===== src/rtl/shift_reg_pkg.sv =====
// Shared types and sizing helper for the parallel-in/serial-out shift register.
package shift_reg_pkg;

  typedef enum logic {
    IDLE  = 1'b0,
    SHIFT = 1'b1
  } ser_state_e;

  // A single-lane word still needs a one-bit counter so the ports stay legal.
  function automatic int cnt_width(input int ratio);
    return (ratio > 1) ? $clog2(ratio) : 1;
  endfunction

endpackage


===== src/rtl/shift_reg_serializer.sv =====
// Unloads one Width*Ratio word as Ratio Width-bit beats with valid/ready on both sides
// and reloads on the final beat's handshake so consecutive words have no bubble.
module shift_reg_serializer
  import shift_reg_pkg::*;
#(
  parameter int unsigned Width    = 32,
  parameter int unsigned Ratio    = 4,
  parameter bit          MsbFirst = 1'b0
) (
  input  logic                   clk_i,
  input  logic                   rst_ni,
  input  logic                   flush_i,
  input  logic                   valid_i,
  output logic                   ready_o,
  input  logic [Width*Ratio-1:0] data_i,
  output logic                   valid_o,
  input  logic                   ready_i,
  output logic [Width-1:0]       data_o,
  output logic                   last_o
);

  localparam int CntWidth = cnt_width(Ratio);
  localparam logic [CntWidth-1:0] LastCnt = CntWidth'(Ratio - 1);

  ser_state_e                 r_state, w_state_next;
  logic [CntWidth-1:0]        r_cnt, w_cnt_next;
  logic [Width*Ratio-1:0]     r_buf, w_buf_next;

  logic                       w_valid;
  logic                       w_last;
  logic                       w_ready;
  logic                       w_accept;
  logic                       w_out_hs;
  logic [CntWidth-1:0]        w_lane;

  always_ff @(posedge clk_i or negedge rst_ni) begin
    if (!rst_ni) begin
      r_state <= IDLE;
      r_cnt   <= '0;
      r_buf   <= '0;
    end else begin
      r_state <= w_state_next;
      r_cnt   <= w_cnt_next;
      r_buf   <= w_buf_next;
    end
  end

  // ready_o depends combinationally on ready_i and flush_i so the last beat can reload.
  always_comb begin
    w_valid      = (r_state == SHIFT);
    w_last       = w_valid && (r_cnt == LastCnt);
    w_ready      = !flush_i && ((r_state == IDLE) || (w_valid && ready_i && w_last));
    w_accept     = valid_i && w_ready;
    w_out_hs     = w_valid && ready_i;
    w_state_next = r_state;
    w_cnt_next   = r_cnt;
    w_buf_next   = r_buf;

    if (flush_i) begin
      w_state_next = IDLE;
      w_cnt_next   = '0;
    end else if (w_accept) begin
      w_state_next = SHIFT;
      w_cnt_next   = '0;
      w_buf_next   = data_i;
    end else if (w_out_hs) begin
      if (w_last) begin
        w_state_next = IDLE;
      end else begin
        w_cnt_next = r_cnt + 1'b1;
      end
    end
  end

  assign w_lane  = MsbFirst ? (LastCnt - r_cnt) : r_cnt;
  assign data_o  = r_buf[int'(w_lane)*Width +: Width];
  assign valid_o = w_valid;
  assign last_o  = w_last;
  assign ready_o = w_ready;

`ifndef SYNTHESIS
  a_ratio_min : assert property (@(posedge clk_i) Ratio >= 1);

  a_last_valid : assert property (@(posedge clk_i) disable iff (!rst_ni)
    last_o |-> valid_o);

  a_stall_stable : assert property (@(posedge clk_i) disable iff (!rst_ni)
    (valid_o && !ready_i && !flush_i) |=> (valid_o && $stable(data_o) && $stable(last_o)));
`endif

endmodule

===== config.mk =====
export PLATFORM = ihp-sg13g2
export DESIGN_NAME = shift_reg_serializer
export DESIGN_NICKNAME = d
export VERILOG_FILES = /design/src/rtl/shift_reg_pkg.sv /design/src/rtl/shift_reg_serializer.sv
export SDC_FILE = /design/constraint.sdc
export NUM_CORES = 1
export LEC_CHECK = 0
export ABC_AREA = 1
export BUFFER_PORTS_ARGS = -buffer_cell sg13g2_buf_1
export CORE_MARGIN = 20
export CORE_UTILIZATION = 45
export DETAILED_ROUTE_END_ITERATION = 8
export PLACE_DENSITY = 0.79
export SYNTH_ARGS = -nofsm -noshare
export SYNTH_HDL_FRONTEND = slang
export SYNTH_SLANG_ARGS = --single-unit

===== constraint.sdc =====
create_clock -name clk_i -period 1.05 [get_ports clk_i]
set_input_delay 0.105 -clock clk_i [delete_from_list [all_inputs] [get_ports clk_i]]
set_output_delay 0.105 -clock clk_i [all_outputs]
set_load 0.05 [all_outputs]

==> impl_metrics.prom, run 1 <==
# TYPE chip_impl_metric gauge
chip_impl_metric{name="drtPass1Iterations",unit=""} 5
chip_impl_metric{name="chipHeight",unit="um"} 206
chip_impl_metric{name="detail_route.wirelength",unit="um"} 40300
chip_impl_metric{name="clockBufferDepth",unit=""} 3
chip_impl_metric{name="design.final.nets",unit=""} 1335
chip_impl_metric{name="diodes",unit=""} 0
chip_impl_metric{name="number_of_nets_produced_by_synthesis",unit=""} 874
chip_impl_metric{name="drc",unit=""} 0
chip_impl_metric{name="postLayoutSetupSlackWorst",unit="ps"} -379
chip_impl_metric{name="synth_area",unit="um2"} 12500
chip_impl_metric{name="core_region_area",unit="um2"} 27000
chip_impl_info{name="hold_end",value="r_cnt[0]$_DFFE_PN0P_"} 1
chip_impl_info{name="r2r_end",value="r_buf[93]$_DFFE_PN0P_"} 1
chip_impl_metric{name="metal3WireLength",unit="um"} 14700
chip_impl_metric{name="worst-r2r-cell-count",unit=""} 8
chip_impl_metric{name="vias_per_cell",unit=""} 6.52
chip_impl_metric{name="grt_pass1_vias",unit=""} 7530
chip_impl_info{name="hold_path_class",value="input pin to register"} 1
chip_impl_metric{name="timing.critical_path.slowest_cell_delay",unit="ps"} 190
chip_impl_metric{name="first_iter_violations",unit=""} 709
chip_impl_metric{name="timing.final.setup_violations",unit=""} 162
chip_impl_info{name="reg2reg_from",value="r_cnt[1]$_DFFE_PN0P_"} 1
chip_impl_info{name="cpMaxStageDelayCell",value="sg13g2_dfrbpq_2"} 1
chip_impl_metric{name="layout_min_cycle_time",unit="ps"} 1430
chip_impl_metric{name="p_leak",unit="nW"} 672
chip_impl_metric{name="tapcell.inserted",unit=""} 0
chip_impl_metric{name="grt_start_max_net_pins",unit=""} 17
chip_impl_metric{name="syn_inst",unit=""} 741
chip_impl_metric{name="cellPowerDensity",unit="nW/um2"} 855
chip_impl_metric{name="yosys_register_bits",unit=""} 131
chip_impl_info{name="most_numerous_cell_in_the_yosys_netlist",value="sg13g2_nand2_1"} 1
chip_impl_info{name="startpoint_type",value="register"} 1
chip_impl_info{name="synth_commonest_cells",value="160 x sg13g2_nand2_1, 131 x sg13g2_dfrbpq_1, 128 x sg13g2_nand4_1"} 1
chip_impl_metric{name="final.setup.tns",unit="ps"} -17360
chip_impl_metric{name="clkSinkCount",unit=""} 131
chip_impl_info{name="timing_worst_setup_path_type",value="register to output pin"} 1
chip_impl_info{name="leading_post_synthesis_cells_by_cell_area",value="sg13g2_dfrbpq_1 52%, sg13g2_nand4_1 11%, sg13g2_nand2_1 9.3%"} 1
chip_impl_metric{name="number_of_buffers_inserted_during_clock_tree_synthesis",unit=""} 49
chip_impl_metric{name="chipWidth",unit="um"} 206
chip_impl_metric{name="worst_clock_skew",unit="ps"} 12.9
chip_impl_metric{name="ys_types",unit=""} 16
chip_impl_metric{name="seq_area_frac_synth",unit="%"} 51.5
chip_impl_metric{name="worstMarginPinSlew",unit="ps"} 352
chip_impl_metric{name="max_freq",unit="MHz"} 700
chip_impl_metric{name="ys.warnings.count",unit=""} 1
chip_impl_metric{name="finalHoldWorstSlack",unit="ps"} 107
chip_impl_metric{name="grt_pass1_wl",unit="um"} 56700
chip_impl_metric{name="post_layout_nonfiller_instances",unit=""} 1203
chip_impl_metric{name="worst-path-max-fanout",unit=""} 8
chip_impl_metric{name="place_hpwl",unit="um"} 23800
chip_impl_metric{name="initial_core_util",unit="%"} 46.1
chip_impl_metric{name="die_area",unit="um2"} 42600
chip_impl_metric{name="port_bufs",unit=""} 167
chip_impl_info{name="outcome",value="finished, violations left"} 1
chip_impl_metric{name="io_pins",unit=""} 168
chip_impl_metric{name="synth.top_cell.area_share",unit="%"} 51.5
chip_impl_metric{name="global_route.usage.total",unit="%"} 11.9
chip_impl_metric{name="dp_cells",unit=""} 1002
chip_impl_metric{name="globalplace.congestion",unit=""} 0.546
chip_impl_metric{name="worst_supply_voltage_drop_on_vdd",unit="V"} 0.0204
chip_impl_metric{name="ff2ff_setup_slack",unit="ps"} -120
chip_impl_metric{name="critical_path_required",unit="ps"} 940
chip_impl_metric{name="post_route_cells_drive_above_1_share",unit="%"} 36.0
chip_impl_metric{name="timing.slew.headroom",unit="%"} 85.9
chip_impl_metric{name="timing.hold.worst_path_depth",unit=""} 6
chip_impl_info{name="failed_checks",value="fanout limit, setup timing"} 1
chip_impl_metric{name="report.power.total",unit="mW"} 17.7
chip_impl_metric{name="postSynthAreaPerCell",unit="um2"} 16.8
chip_impl_metric{name="min_period_over_period",unit="%"} 136
chip_impl_info{name="clock-root-buffer",value="sg13g2_buf_8"} 1
chip_impl_metric{name="critical_path_arrival",unit="ps"} 1320
chip_impl_metric{name="timing.max_cap.violations",unit=""} 0
chip_impl_info{name="synth_top_area_cell",value="sg13g2_dfrbpq_1"} 1
chip_impl_metric{name="fanout_violations",unit=""} 1
chip_impl_metric{name="clkTransAtPathRegs",unit="ps"} 30
chip_impl_metric{name="drv_slew",unit=""} 0
chip_impl_info{name="unrepaired_setup_endpoints_after_global_routing",value="yes"} 1
chip_impl_metric{name="area.growth.synth_to_final",unit="%"} 65.8
chip_impl_info{name="crit_path_end_kind",value="output pin"} 1
chip_impl_info{name="holdCritStartpoint",value="ready_i"} 1
chip_impl_metric{name="clock_latency_reported_for_the_late_side_of_the_worst_skew_pair",unit="ps"} 380
chip_impl_info{name="worstPathCellList",value="buf_2 -> nor2_2 -> buf_2 -> buf_8 -> a22oi_1 -> o21ai_1 -> buf_8"} 1
chip_impl_metric{name="final_antenna_net_count",unit=""} 0
chip_impl_metric{name="detail_route.wl_per_cell",unit="um"} 33.5
chip_impl_metric{name="metal4_length",unit="um"} 3480
chip_impl_metric{name="route.vias.total",unit=""} 7845
chip_impl_metric{name="placement_rows",unit=""} 43
chip_impl_metric{name="hold_viol",unit=""} 0
chip_impl_metric{name="htreeDepth",unit=""} 5
chip_impl_metric{name="drt-metal2-wl",unit="um"} 22000
chip_impl_info{name="cts_tree",value="built"} 1
chip_impl_metric{name="grt_antenna_before_repair",unit=""} 0
chip_impl_info{name="synth-main-ff-cell",value="sg13g2_dfrbpq_1"} 1
chip_impl_metric{name="grt-ovfl-total",unit=""} 0
-- worst max-delay path by stage --
stage,from,end,cells past startpoint
final,r_cnt[0]$_DFFE_PN0P_,data_o[0],7
after detailed placement,r_cnt[0]$_DFFE_PN0P_,r_buf[56]$_DFFE_PN0P_,7
after CTS,r_cnt[0]$_DFFE_PN0P_,data_o[27],8
after global placement,flush_i,r_buf[24]$_DFFE_PN0P_,6
after floorplan,r_cnt[0]$_DFFE_PN0P_,data_o[10],5
after global routing,r_cnt[0]$_DFFE_PN0P_,data_o[0],7
-- cell families (layout without fill, tap and decap cells) --
kind of cell	after synthesis	in the layout	share of synthesized area, %
simple gates	428	428	31.7
buf+inv	82	544	9.07
compound gates	100	100	7.74
flops	131	131	51.5
-- cells in the final DEF, fill, tap and decap left out, drive strengths merged --
master	instances
nand2	261
nand4	128
o21ai	64
buf	405
dlygate4sd3	129
a21oi	4
nand3	3
dfrbpq	131
inv	10
nor2	35
nor2b	1
a22oi	32
-- stage by stage --
stage	worst slack [ps]	instance area (um2)	utilization, %
2_1_floorplan	-2.12	12500	-
3_3_place_gp	-39.6	15000	55.7
3_5_place_dp	-45.1	15000	55.7
4_1_cts	-306	19700	73.0
5_1_grt	-457	20700	76.5
6_report	-379	20700	76.5
-- power breakdown --
| group | internal [mW] | switching, mW |
|---|---|---|
| clock network | 4.52 | 1.89 |
| logic | 1.64 | 1.51 |
| registers | 7.71 | 0.381 |
| total | 13.9 | 3.78 |
-- layer usage --
layer | vias to the layer above | share of wire [%] | GRT usage [%]
Metal1 | 3623 | - | -
Metal2 | 3707 | 55 | 32.2
Metal3 | 498 | 37 | 16.0
Metal4 | 17 | 8.6 | 1.50
Metal5 | - | 0.26 | 0
-- critical path, delay by kind of cell (launching register included) --
kind,cells,cell delay [ps]
and+or+nand+nor,1,90
AOI/OAI and AO/OA,2,220
buffers and inverters,4,440
DFF,1,190
-- state kept, by name, indices dropped and copies added (netlist names) --
register and cells:
r_buf 128, valid_o 1, r_cnt 2
-- what timing repair did --
| item | CTS | global route |
|---|---|---|
| hold buffers | 129 | 0 |
| setup buffers | 12 | 9 |
| gates resized for setup | 124 | 145 |
| endpoints found under the setup margin | 86 | 164 |
| pin swaps | 11 | 8 |
| hold endpoints to repair | 131 | 0 |
-- area by class of cell --
cell class / count / area (um2)
clock inverter: 3 / 16.3
inverter: 7 / 47.2
sequential: 131 / 6420
timing repair buffer: 485 / 7330
multi-input combinational: 528 / 5330
clock buffer: 49 / 1500
fill: 941 / 6340
Power figures use the tool's default switching activity.
==> run 2, diff against run 1 <==
Settings changed: ABC_AREA 1 to unset, CTS_CLUSTER_SIZE set to 6, PLACE_DENSITY 0.79 to 0.81.
==> impl_metrics.prom, run 2 <==
# TYPE chip_impl_metric gauge
chip_impl_info{name="outcome",value="finished, violations left"} 1
chip_impl_info{name="failed_checks",value="fanout limit, setup timing"} 1
chip_impl_metric{name="detail_route.wirelength",unit="um"} 28300
chip_impl_metric{name="initial_core_util",unit="%"} 46.3
chip_impl_metric{name="worst_supply_voltage_drop_on_vdd",unit="V"} 0.0128
chip_impl_metric{name="fanout_violations",unit=""} 1
chip_impl_metric{name="chipHeight",unit="um"} 195
chip_impl_metric{name="grt_start_max_net_pins",unit=""} 17
chip_impl_metric{name="core_region_area",unit="um2"} 23400
chip_impl_metric{name="cellPowerDensity",unit="nW/um2"} 983
chip_impl_metric{name="postSynthAreaPerCell",unit="um2"} 32.7
chip_impl_metric{name="finalHoldWorstSlack",unit="ps"} 10.2
chip_impl_metric{name="drc",unit=""} 0
chip_impl_metric{name="grt_antenna_before_repair",unit=""} 0
chip_impl_metric{name="hold_viol",unit=""} 0
chip_impl_metric{name="p_leak",unit="nW"} 599
chip_impl_metric{name="chipWidth",unit="um"} 195
chip_impl_metric{name="ys.warnings.count",unit=""} 1
chip_impl_metric{name="dp_cells",unit=""} 555
chip_impl_metric{name="first_iter_violations",unit=""} 307
chip_impl_metric{name="globalplace.congestion",unit=""} 0.590
chip_impl_metric{name="synth.top_cell.area_share",unit="%"} 59.1
chip_impl_metric{name="port_bufs",unit=""} 167
chip_impl_metric{name="area.growth.synth_to_final",unit="%"} 66.1
chip_impl_metric{name="tapcell.inserted",unit=""} 0
chip_impl_metric{name="layout_min_cycle_time",unit="ps"} 1240
chip_impl_metric{name="timing.max_cap.violations",unit=""} 0
chip_impl_info{name="startpoint_type",value="register"} 1
chip_impl_metric{name="max_freq",unit="MHz"} 808
chip_impl_metric{name="io_pins",unit=""} 168
chip_impl_info{name="cts_tree",value="built"} 1
chip_impl_metric{name="placement_rows",unit=""} 40
chip_impl_metric{name="synth_area",unit="um2"} 10900
chip_impl_info{name="timing_worst_setup_path_type",value="register to output pin"} 1
chip_impl_info{name="synth_commonest_cells",value="131 x sg13g2_dfrbpq_1, 128 x sg13g2_mux2_1, 32 x sg13g2_mux4_1"} 1
chip_impl_metric{name="timing.final.setup_violations",unit=""} 157
chip_impl_metric{name="post_layout_nonfiller_instances",unit=""} 756
chip_impl_metric{name="worst-path-max-fanout",unit=""} 8
chip_impl_metric{name="seq_area_frac_synth",unit="%"} 59.1
chip_impl_info{name="synth-main-ff-cell",value="sg13g2_dfrbpq_1"} 1
chip_impl_info{name="unrepaired_setup_endpoints_after_global_routing",value="yes"} 1
chip_impl_metric{name="die_area",unit="um2"} 38100
chip_impl_metric{name="critical_path_arrival",unit="ps"} 1130
chip_impl_metric{name="post_dp_cell_area",unit="um2"} 13000
chip_impl_metric{name="final_antenna_net_count",unit=""} 0
chip_impl_metric{name="yosys_register_bits",unit=""} 131
chip_impl_metric{name="drtPass1Iterations",unit=""} 4
chip_impl_metric{name="post-place-ws",unit="ps"} -76.1
chip_impl_metric{name="design.final.nets",unit=""} 887
chip_impl_metric{name="detail_route.wl_per_cell",unit="um"} 37.4
chip_impl_info{name="crit_path_end_kind",value="output pin"} 1
chip_impl_metric{name="final_area",unit="um2"} 18000
chip_impl_info{name="clock-root-buffer",value="sg13g2_buf_8"} 1
chip_impl_info{name="most_numerous_cell_in_the_yosys_netlist",value="sg13g2_dfrbpq_1"} 1
chip_impl_metric{name="grt-ovfl-total",unit=""} 0
chip_impl_metric{name="global_route.usage.total",unit="%"} 9.29
chip_impl_metric{name="worstMarginPinSlew",unit="ps"} 350
chip_impl_metric{name="htreeDepth",unit=""} 5
chip_impl_metric{name="critical_path_required",unit="ps"} 940
chip_impl_metric{name="drv_slew",unit=""} 0
chip_impl_metric{name="worst_clock_skew",unit="ps"} 6.20
chip_impl_info{name="hold_path_class",value="input pin to register"} 1
chip_impl_metric{name="syn_inst",unit=""} 332
chip_impl_info{name="layout_common_cells",value="158 x sg13g2_buf_1, 128 x sg13g2_mux2_1, 128 x sg13g2_dfrbpq_1, 127 x sg13g2_dlygate4sd3_1, 94 x sg13g2_buf_8"} 1
chip_impl_metric{name="grt_pass1_wl",unit="um"} 39300
chip_impl_metric{name="postLayoutSetupSlackWorst",unit="ps"} -187
chip_impl_info{name="regMostFlops",value="r_buf"} 1
chip_impl_metric{name="number_of_nets_produced_by_synthesis",unit=""} 465
chip_impl_metric{name="final.setup.tns",unit="ps"} -12980
chip_impl_metric{name="clockBufferDepth",unit=""} 3
chip_impl_metric{name="diodes",unit=""} 0
chip_impl_info{name="synth_top_area_cell",value="sg13g2_dfrbpq_1"} 1
chip_impl_metric{name="largest_register_ff_count",unit=""} 128
chip_impl_info{name="leading_post_synthesis_cells_by_cell_area",value="sg13g2_dfrbpq_1 59%, sg13g2_mux2_1 21%, sg13g2_mux4_1 11%"} 1
chip_impl_metric{name="number_of_buffers_inserted_during_clock_tree_synthesis",unit=""} 49
chip_impl_metric{name="route.vias.total",unit=""} 4585
chip_impl_info{name="leading_cell_type_in_the_layout_fill_and_taps_excluded",value="sg13g2_buf_1"} 1
chip_impl_metric{name="place_hpwl",unit="um"} 16900
chip_impl_metric{name="post_route_cells_drive_above_1_share",unit="%"} 21.7
chip_impl_metric{name="grt_pass1_vias",unit=""} 4832
chip_impl_metric{name="ys_types",unit=""} 18
chip_impl_metric{name="clkSinkCount",unit=""} 131
chip_impl_metric{name="clock_latency_reported_for_the_late_side_of_the_worst_skew_pair",unit="ps"} 370
chip_impl_metric{name="min_period_over_period",unit="%"} 118
chip_impl_metric{name="timing.slew.headroom",unit="%"} 86.1
chip_impl_metric{name="clkTransAtPathRegs",unit="ps"} 20
chip_impl_metric{name="nFillCells",unit=""} 756
chip_impl_metric{name="vias_per_cell",unit=""} 6.06
run 2: cell types whose count changed in the layout (fill, tap and decap cells not counted), sizes merged, moves of 7 or more:
cell	change
nand4	-128
nand2	-259
a22oi	-31
nor2	-33
buf	-88
o21ai	-64
inv	-7
mux2	+128
mux4	+32
run 2: layer usage:
layer | part of all wire [%] | wire length (um) | global-route usage [%] | vias to the layer above
Metal1 | - | - | - | 2257
Metal2 | 60 | 17100 | 25.8 | 2239
Metal3 | 37 | 10600 | 12.7 | 87
Metal4 | 2.2 | 618 | 0.151 | 2
Metal5 | 0.025 | 7 | 0 | -
run 2: worst max-delay path, stage by stage (launching register included):
cell and delay, ps:
sg13g2_dfrbpq_2 210, sg13g2_buf_16 100, sg13g2_buf_8 80, sg13g2_mux4_1 260, sg13g2_buf_8 110
run 2: path summary, 6_finish.rpt:
kind / start / to / slack [ps] / cells after the start
max in group asynchronous: rst_ni / r_buf[79]$_DFFE_PN0P_ / 560 / 2
setup / recovery: r_cnt[0]$_DFFE_PN0P_ / data_o[9] / -190 / 4
hold / removal: data_i[43] / r_buf[43]$_DFFE_PN0P_ / 10 / 2
hold reg to reg: r_buf[100]$_DFFE_PN0P_ / r_buf[100]$_DFFE_PN0P_ / 310 / 1
min in group asynchronous: rst_ni / r_buf[73]$_DFFE_PN0P_ / 310 / 2
setup reg to reg: r_cnt[0]$_DFFE_PN0P_ / r_buf[3]$_DFFE_PN0P_ / -120 / 8
run 2: cell families after synthesis:
logic type | Yosys count | synth area share [%]
AOI/OAI and AO/OA | 5 | 0.484
xor gates and xnor gates | 1 | 0.134
buffers and inverters | 23 | 6.67
DFF | 131 | 59.1
muxes | 160 | 32.6
and+or+nand+nor | 12 | 0.969
run 2: repair_timing:
action / in CTS / in global routing
gates resized for setup: 50 / 57
pin swaps: 3 / 1
endpoints found under the setup margin: 117 / 140
hold endpoints to repair: 131 / 4
setup buffers: 2 / 20
hold buffers: 123 / 4
run 2: layout make-up:
cell class,instances,area [um2],share of cell area (%)
Sequential cell,131,6420,35.6
Timing Repair Buffer,394,6360,35.3
Multi-Input combinational cell,178,3720,20.6
Clock buffer,50,1510,8.38
Clock inverter,3,16.3,0.0906
run 2: stage by stage:
step / power [mW] / utilization (%)
global route: 18.2 / 76.9
CTS: 17.4 / 72.3
detailed placement: 10.7 / 55.2
finish: 17.7 / 76.9
global placement: 10.6 / 55.2
floorplan: 9.55 / -
run 2: where the power goes:
part           internal, mW  total (mW)  switching (mW)
clock                  4.53        6.43            1.91
sequential             7.85        8.21           0.363
combinational          1.90        3.07            1.17
==> run 3, diff against run 2 <==
Settings changed: PLACE_DENSITY 0.81 to 0.76.
==> impl_metrics.prom, run 3 (synthesis gave the netlist of run 2 again) <==
# TYPE chip_impl_metric gauge
chip_impl_info{name="outcome",value="finished, violations left"} 1
chip_impl_info{name="failed_checks",value="fanout limit, setup timing"} 1
chip_impl_metric{name="detail_route.wirelength",unit="um"} 27100
chip_impl_metric{name="global_route.usage.total",unit="%"} 9.39
chip_impl_metric{name="grt_pass1_vias",unit=""} 4934
chip_impl_metric{name="post_route_cells_drive_above_1_share",unit="%"} 20.0
chip_impl_metric{name="chipHeight",unit="um"} 195
chip_impl_metric{name="post_dp_cell_area",unit="um2"} 12800
chip_impl_metric{name="drv_slew",unit=""} 0
chip_impl_metric{name="metal4_length",unit="um"} 378
chip_impl_metric{name="clockBufferDepth",unit=""} 3
chip_impl_metric{name="max_freq",unit="MHz"} 770
chip_impl_metric{name="post_layout_nonfiller_instances",unit=""} 755
chip_impl_metric{name="area.growth.synth_to_final",unit="%"} 63.9
chip_impl_info{name="hold_end",value="valid_o$_DFFE_PN0P_"} 1
chip_impl_info{name="holdCritStartpoint",value="flush_i"} 1
chip_impl_info{name="timing_worst_setup_path_type",value="register to output pin"} 1
chip_impl_info{name="startpoint_type",value="register"} 1
chip_impl_info{name="cts_tree",value="built"} 1
chip_impl_metric{name="drt-metal2-wl",unit="um"} 15700
chip_impl_metric{name="timing.hold.worst_path_depth",unit=""} 3
chip_impl_metric{name="grt_start_max_net_pins",unit=""} 17
chip_impl_metric{name="timing.slew.headroom",unit="%"} 88.6
chip_impl_info{name="crit_path_end_kind",value="output pin"} 1
chip_impl_metric{name="tapcell.inserted",unit=""} 0
chip_impl_info{name="r2r_end",value="r_buf[93]$_DFFE_PN0P_"} 1
chip_impl_metric{name="drc",unit=""} 0
chip_impl_metric{name="drtPass1Iterations",unit=""} 4
chip_impl_metric{name="critical_path_required",unit="ps"} 940
chip_impl_metric{name="detail_route.wl_per_cell",unit="um"} 35.9
chip_impl_info{name="hold_path_class",value="input pin to register"} 1
chip_impl_metric{name="critical_path_arrival",unit="ps"} 1190
chip_impl_metric{name="worstMarginPinSlew",unit="ps"} 285
chip_impl_info{name="leading_cell_type_in_the_layout_fill_and_taps_excluded",value="sg13g2_buf_1"} 1
chip_impl_metric{name="chipWidth",unit="um"} 195
chip_impl_metric{name="clock_latency_reported_for_the_late_side_of_the_worst_skew_pair",unit="ps"} 370
chip_impl_metric{name="final_area",unit="um2"} 17800
chip_impl_metric{name="first_iter_violations",unit=""} 242
chip_impl_metric{name="diodes",unit=""} 0
chip_impl_metric{name="min_period_over_period",unit="%"} 124
chip_impl_metric{name="worst_clock_skew",unit="ps"} 13.3
chip_impl_metric{name="place_hpwl",unit="um"} 16700
chip_impl_metric{name="number_of_buffers_inserted_during_clock_tree_synthesis",unit=""} 49
chip_impl_metric{name="grt.metal3_usage",unit="%"} 13.8
chip_impl_metric{name="grt_util_metal2",unit="%"} 25.0
chip_impl_metric{name="htreeDepth",unit=""} 5
chip_impl_metric{name="initial_core_util",unit="%"} 46.3
chip_impl_info{name="layout_common_cells",value="169 x sg13g2_buf_1, 128 x sg13g2_mux2_1, 128 x sg13g2_dlygate4sd3_1, 128 x sg13g2_dfrbpq_1, 86 x sg13g2_buf_8"} 1
chip_impl_metric{name="core_region_area",unit="um2"} 23400
chip_impl_metric{name="clkSinkCount",unit=""} 131
chip_impl_metric{name="placement_rows",unit=""} 40
chip_impl_info{name="regMostFlops",value="r_buf"} 1
chip_impl_metric{name="design.final.nets",unit=""} 886
chip_impl_metric{name="globalplace.congestion",unit=""} 0.606
chip_impl_metric{name="port_bufs",unit=""} 167
chip_impl_info{name="grt_most_used_layer",value="Metal2"} 1
chip_impl_info{name="unrepaired_setup_endpoints_after_global_routing",value="yes"} 1
chip_impl_metric{name="largest_register_ff_count",unit=""} 128
chip_impl_metric{name="postLayoutSetupSlackWorst",unit="ps"} -249
chip_impl_metric{name="worst-path-max-fanout",unit=""} 8
chip_impl_metric{name="p_leak",unit="nW"} 613
chip_impl_metric{name="grt_antenna_before_repair",unit=""} 0
chip_impl_metric{name="timing.final.setup_violations",unit=""} 162
chip_impl_metric{name="layout_min_cycle_time",unit="ps"} 1300
chip_impl_metric{name="worst_supply_voltage_drop_on_vdd",unit="V"} 0.00744
chip_impl_metric{name="metal3WireLength",unit="um"} 11000
chip_impl_metric{name="io_pins",unit=""} 168
chip_impl_info{name="reg2reg_from",value="r_cnt[0]$_DFFE_PN0P_"} 1
chip_impl_metric{name="die_area",unit="um2"} 38100
chip_impl_metric{name="worst-r2r-cell-count",unit=""} 10
chip_impl_metric{name="grt-ovfl-total",unit=""} 0
chip_impl_metric{name="ff2ff_setup_slack",unit="ps"} -160
chip_impl_metric{name="cellPowerDensity",unit="nW/um2"} 990
chip_impl_metric{name="hold_viol",unit=""} 0
chip_impl_metric{name="route.vias.total",unit=""} 4437
chip_impl_metric{name="fanout_violations",unit=""} 1
chip_impl_metric{name="clkTransAtPathRegs",unit="ps"} 20
chip_impl_metric{name="final_core_util",unit="%"} 75.9
chip_impl_metric{name="metal4_usage",unit="%"} 0
chip_impl_metric{name="finalHoldWorstSlack",unit="ps"} 31.1
chip_impl_metric{name="final_antenna_net_count",unit=""} 0
chip_impl_metric{name="vias_per_cell",unit=""} 5.88
chip_impl_metric{name="nFillCells",unit=""} 728
chip_impl_metric{name="dp_cells",unit=""} 549
chip_impl_metric{name="sequential_cell_area",unit="um2"} 6420
chip_impl_metric{name="timing.max_cap.violations",unit=""} 0
chip_impl_metric{name="grt_pass1_wl",unit="um"} 39700
chip_impl_info{name="clock-root-buffer",value="sg13g2_buf_8"} 1
chip_impl_metric{name="multi_input_comb_area",unit="um2"} 3720
==> run 3: changes by cell type in the layout (fill, tap and decap cells not counted), sizes merged <==
cell / before / now
dlygate4sd3: 127 / 128
buf: 317 / 315
==> run 3: what timing repair did <==
item | CTS | global route
resized for setup | 79 | 23
hold buffers | 124 | 4
setup buffers | 12 | 16
endpoints found under the hold margin | 130 | 4
pin swaps | 2 | 2
endpoints found under the setup margin | 123 | 160
==> run 3: worst max path at each step <==
stage / start / endpoint / slack, ps / depth (start not counted)
4_1_cts: r_cnt[0]$_DFFE_PN0P_ / data_o[2] / -240 / 5
2_1_floorplan: r_cnt[0]$_DFFE_PN0P_ / data_o[10] / -10 / 3
5_1_grt: r_cnt[0]$_DFFE_PN0P_ / data_o[25] / -320 / 5
3_3_place_gp: ready_i / r_buf[89]$_DFFE_PN0P_ / -60 / 6
6_report: r_cnt[0]$_DFFE_PN0P_ / data_o[25] / -250 / 5
3_5_place_dp: ready_i / r_buf[125]$_DFFE_PN0P_ / -300 / 7
==> run 3: routing by layer <==
layer   part of all wire, %  up-vias
Metal4                  1.4        2
Metal1                    -     2245
Metal5               0.0074        -
Metal3                   41       53
Metal2                   58     2137
==> run 3: final cells by class <==
cell class                 instances  area share [%]
clock buffer                      50            8.49
sequential                       131            36.1
multi-input combinational        178            20.9
clock inverter                     3          0.0918
timing repair buffer             393            34.4
==> run 3: power breakdown <==
group / switching (mW) / internal (mW) / total [mW]
combinational: 1.15 / 1.85 / 3.00
clock: 1.89 / 4.53 / 6.42
sequential: 0.349 / 7.85 / 8.20
total: 3.38 / 14.2 / 17.6
==> run 3: critical path: stages, from the launching register on <==
cell,delay [ps]
sg13g2_dfrbpq_2,200
sg13g2_buf_8,80
sg13g2_buf_16,80
sg13g2_buf_16,80
sg13g2_mux4_1,270
sg13g2_buf_8,120
==> run 3: stage by stage <==
stage	power, mW	TNS (ps)	setup slack [ps]
after floorplan	9.55	-282	-14.0
after global placement	10.5	-1290	-56.0
after detailed placement	10.6	-6360	-296
after CTS	17.5	-12760	-244
after global routing	18.1	-29350	-315
final	17.6	-19320	-249
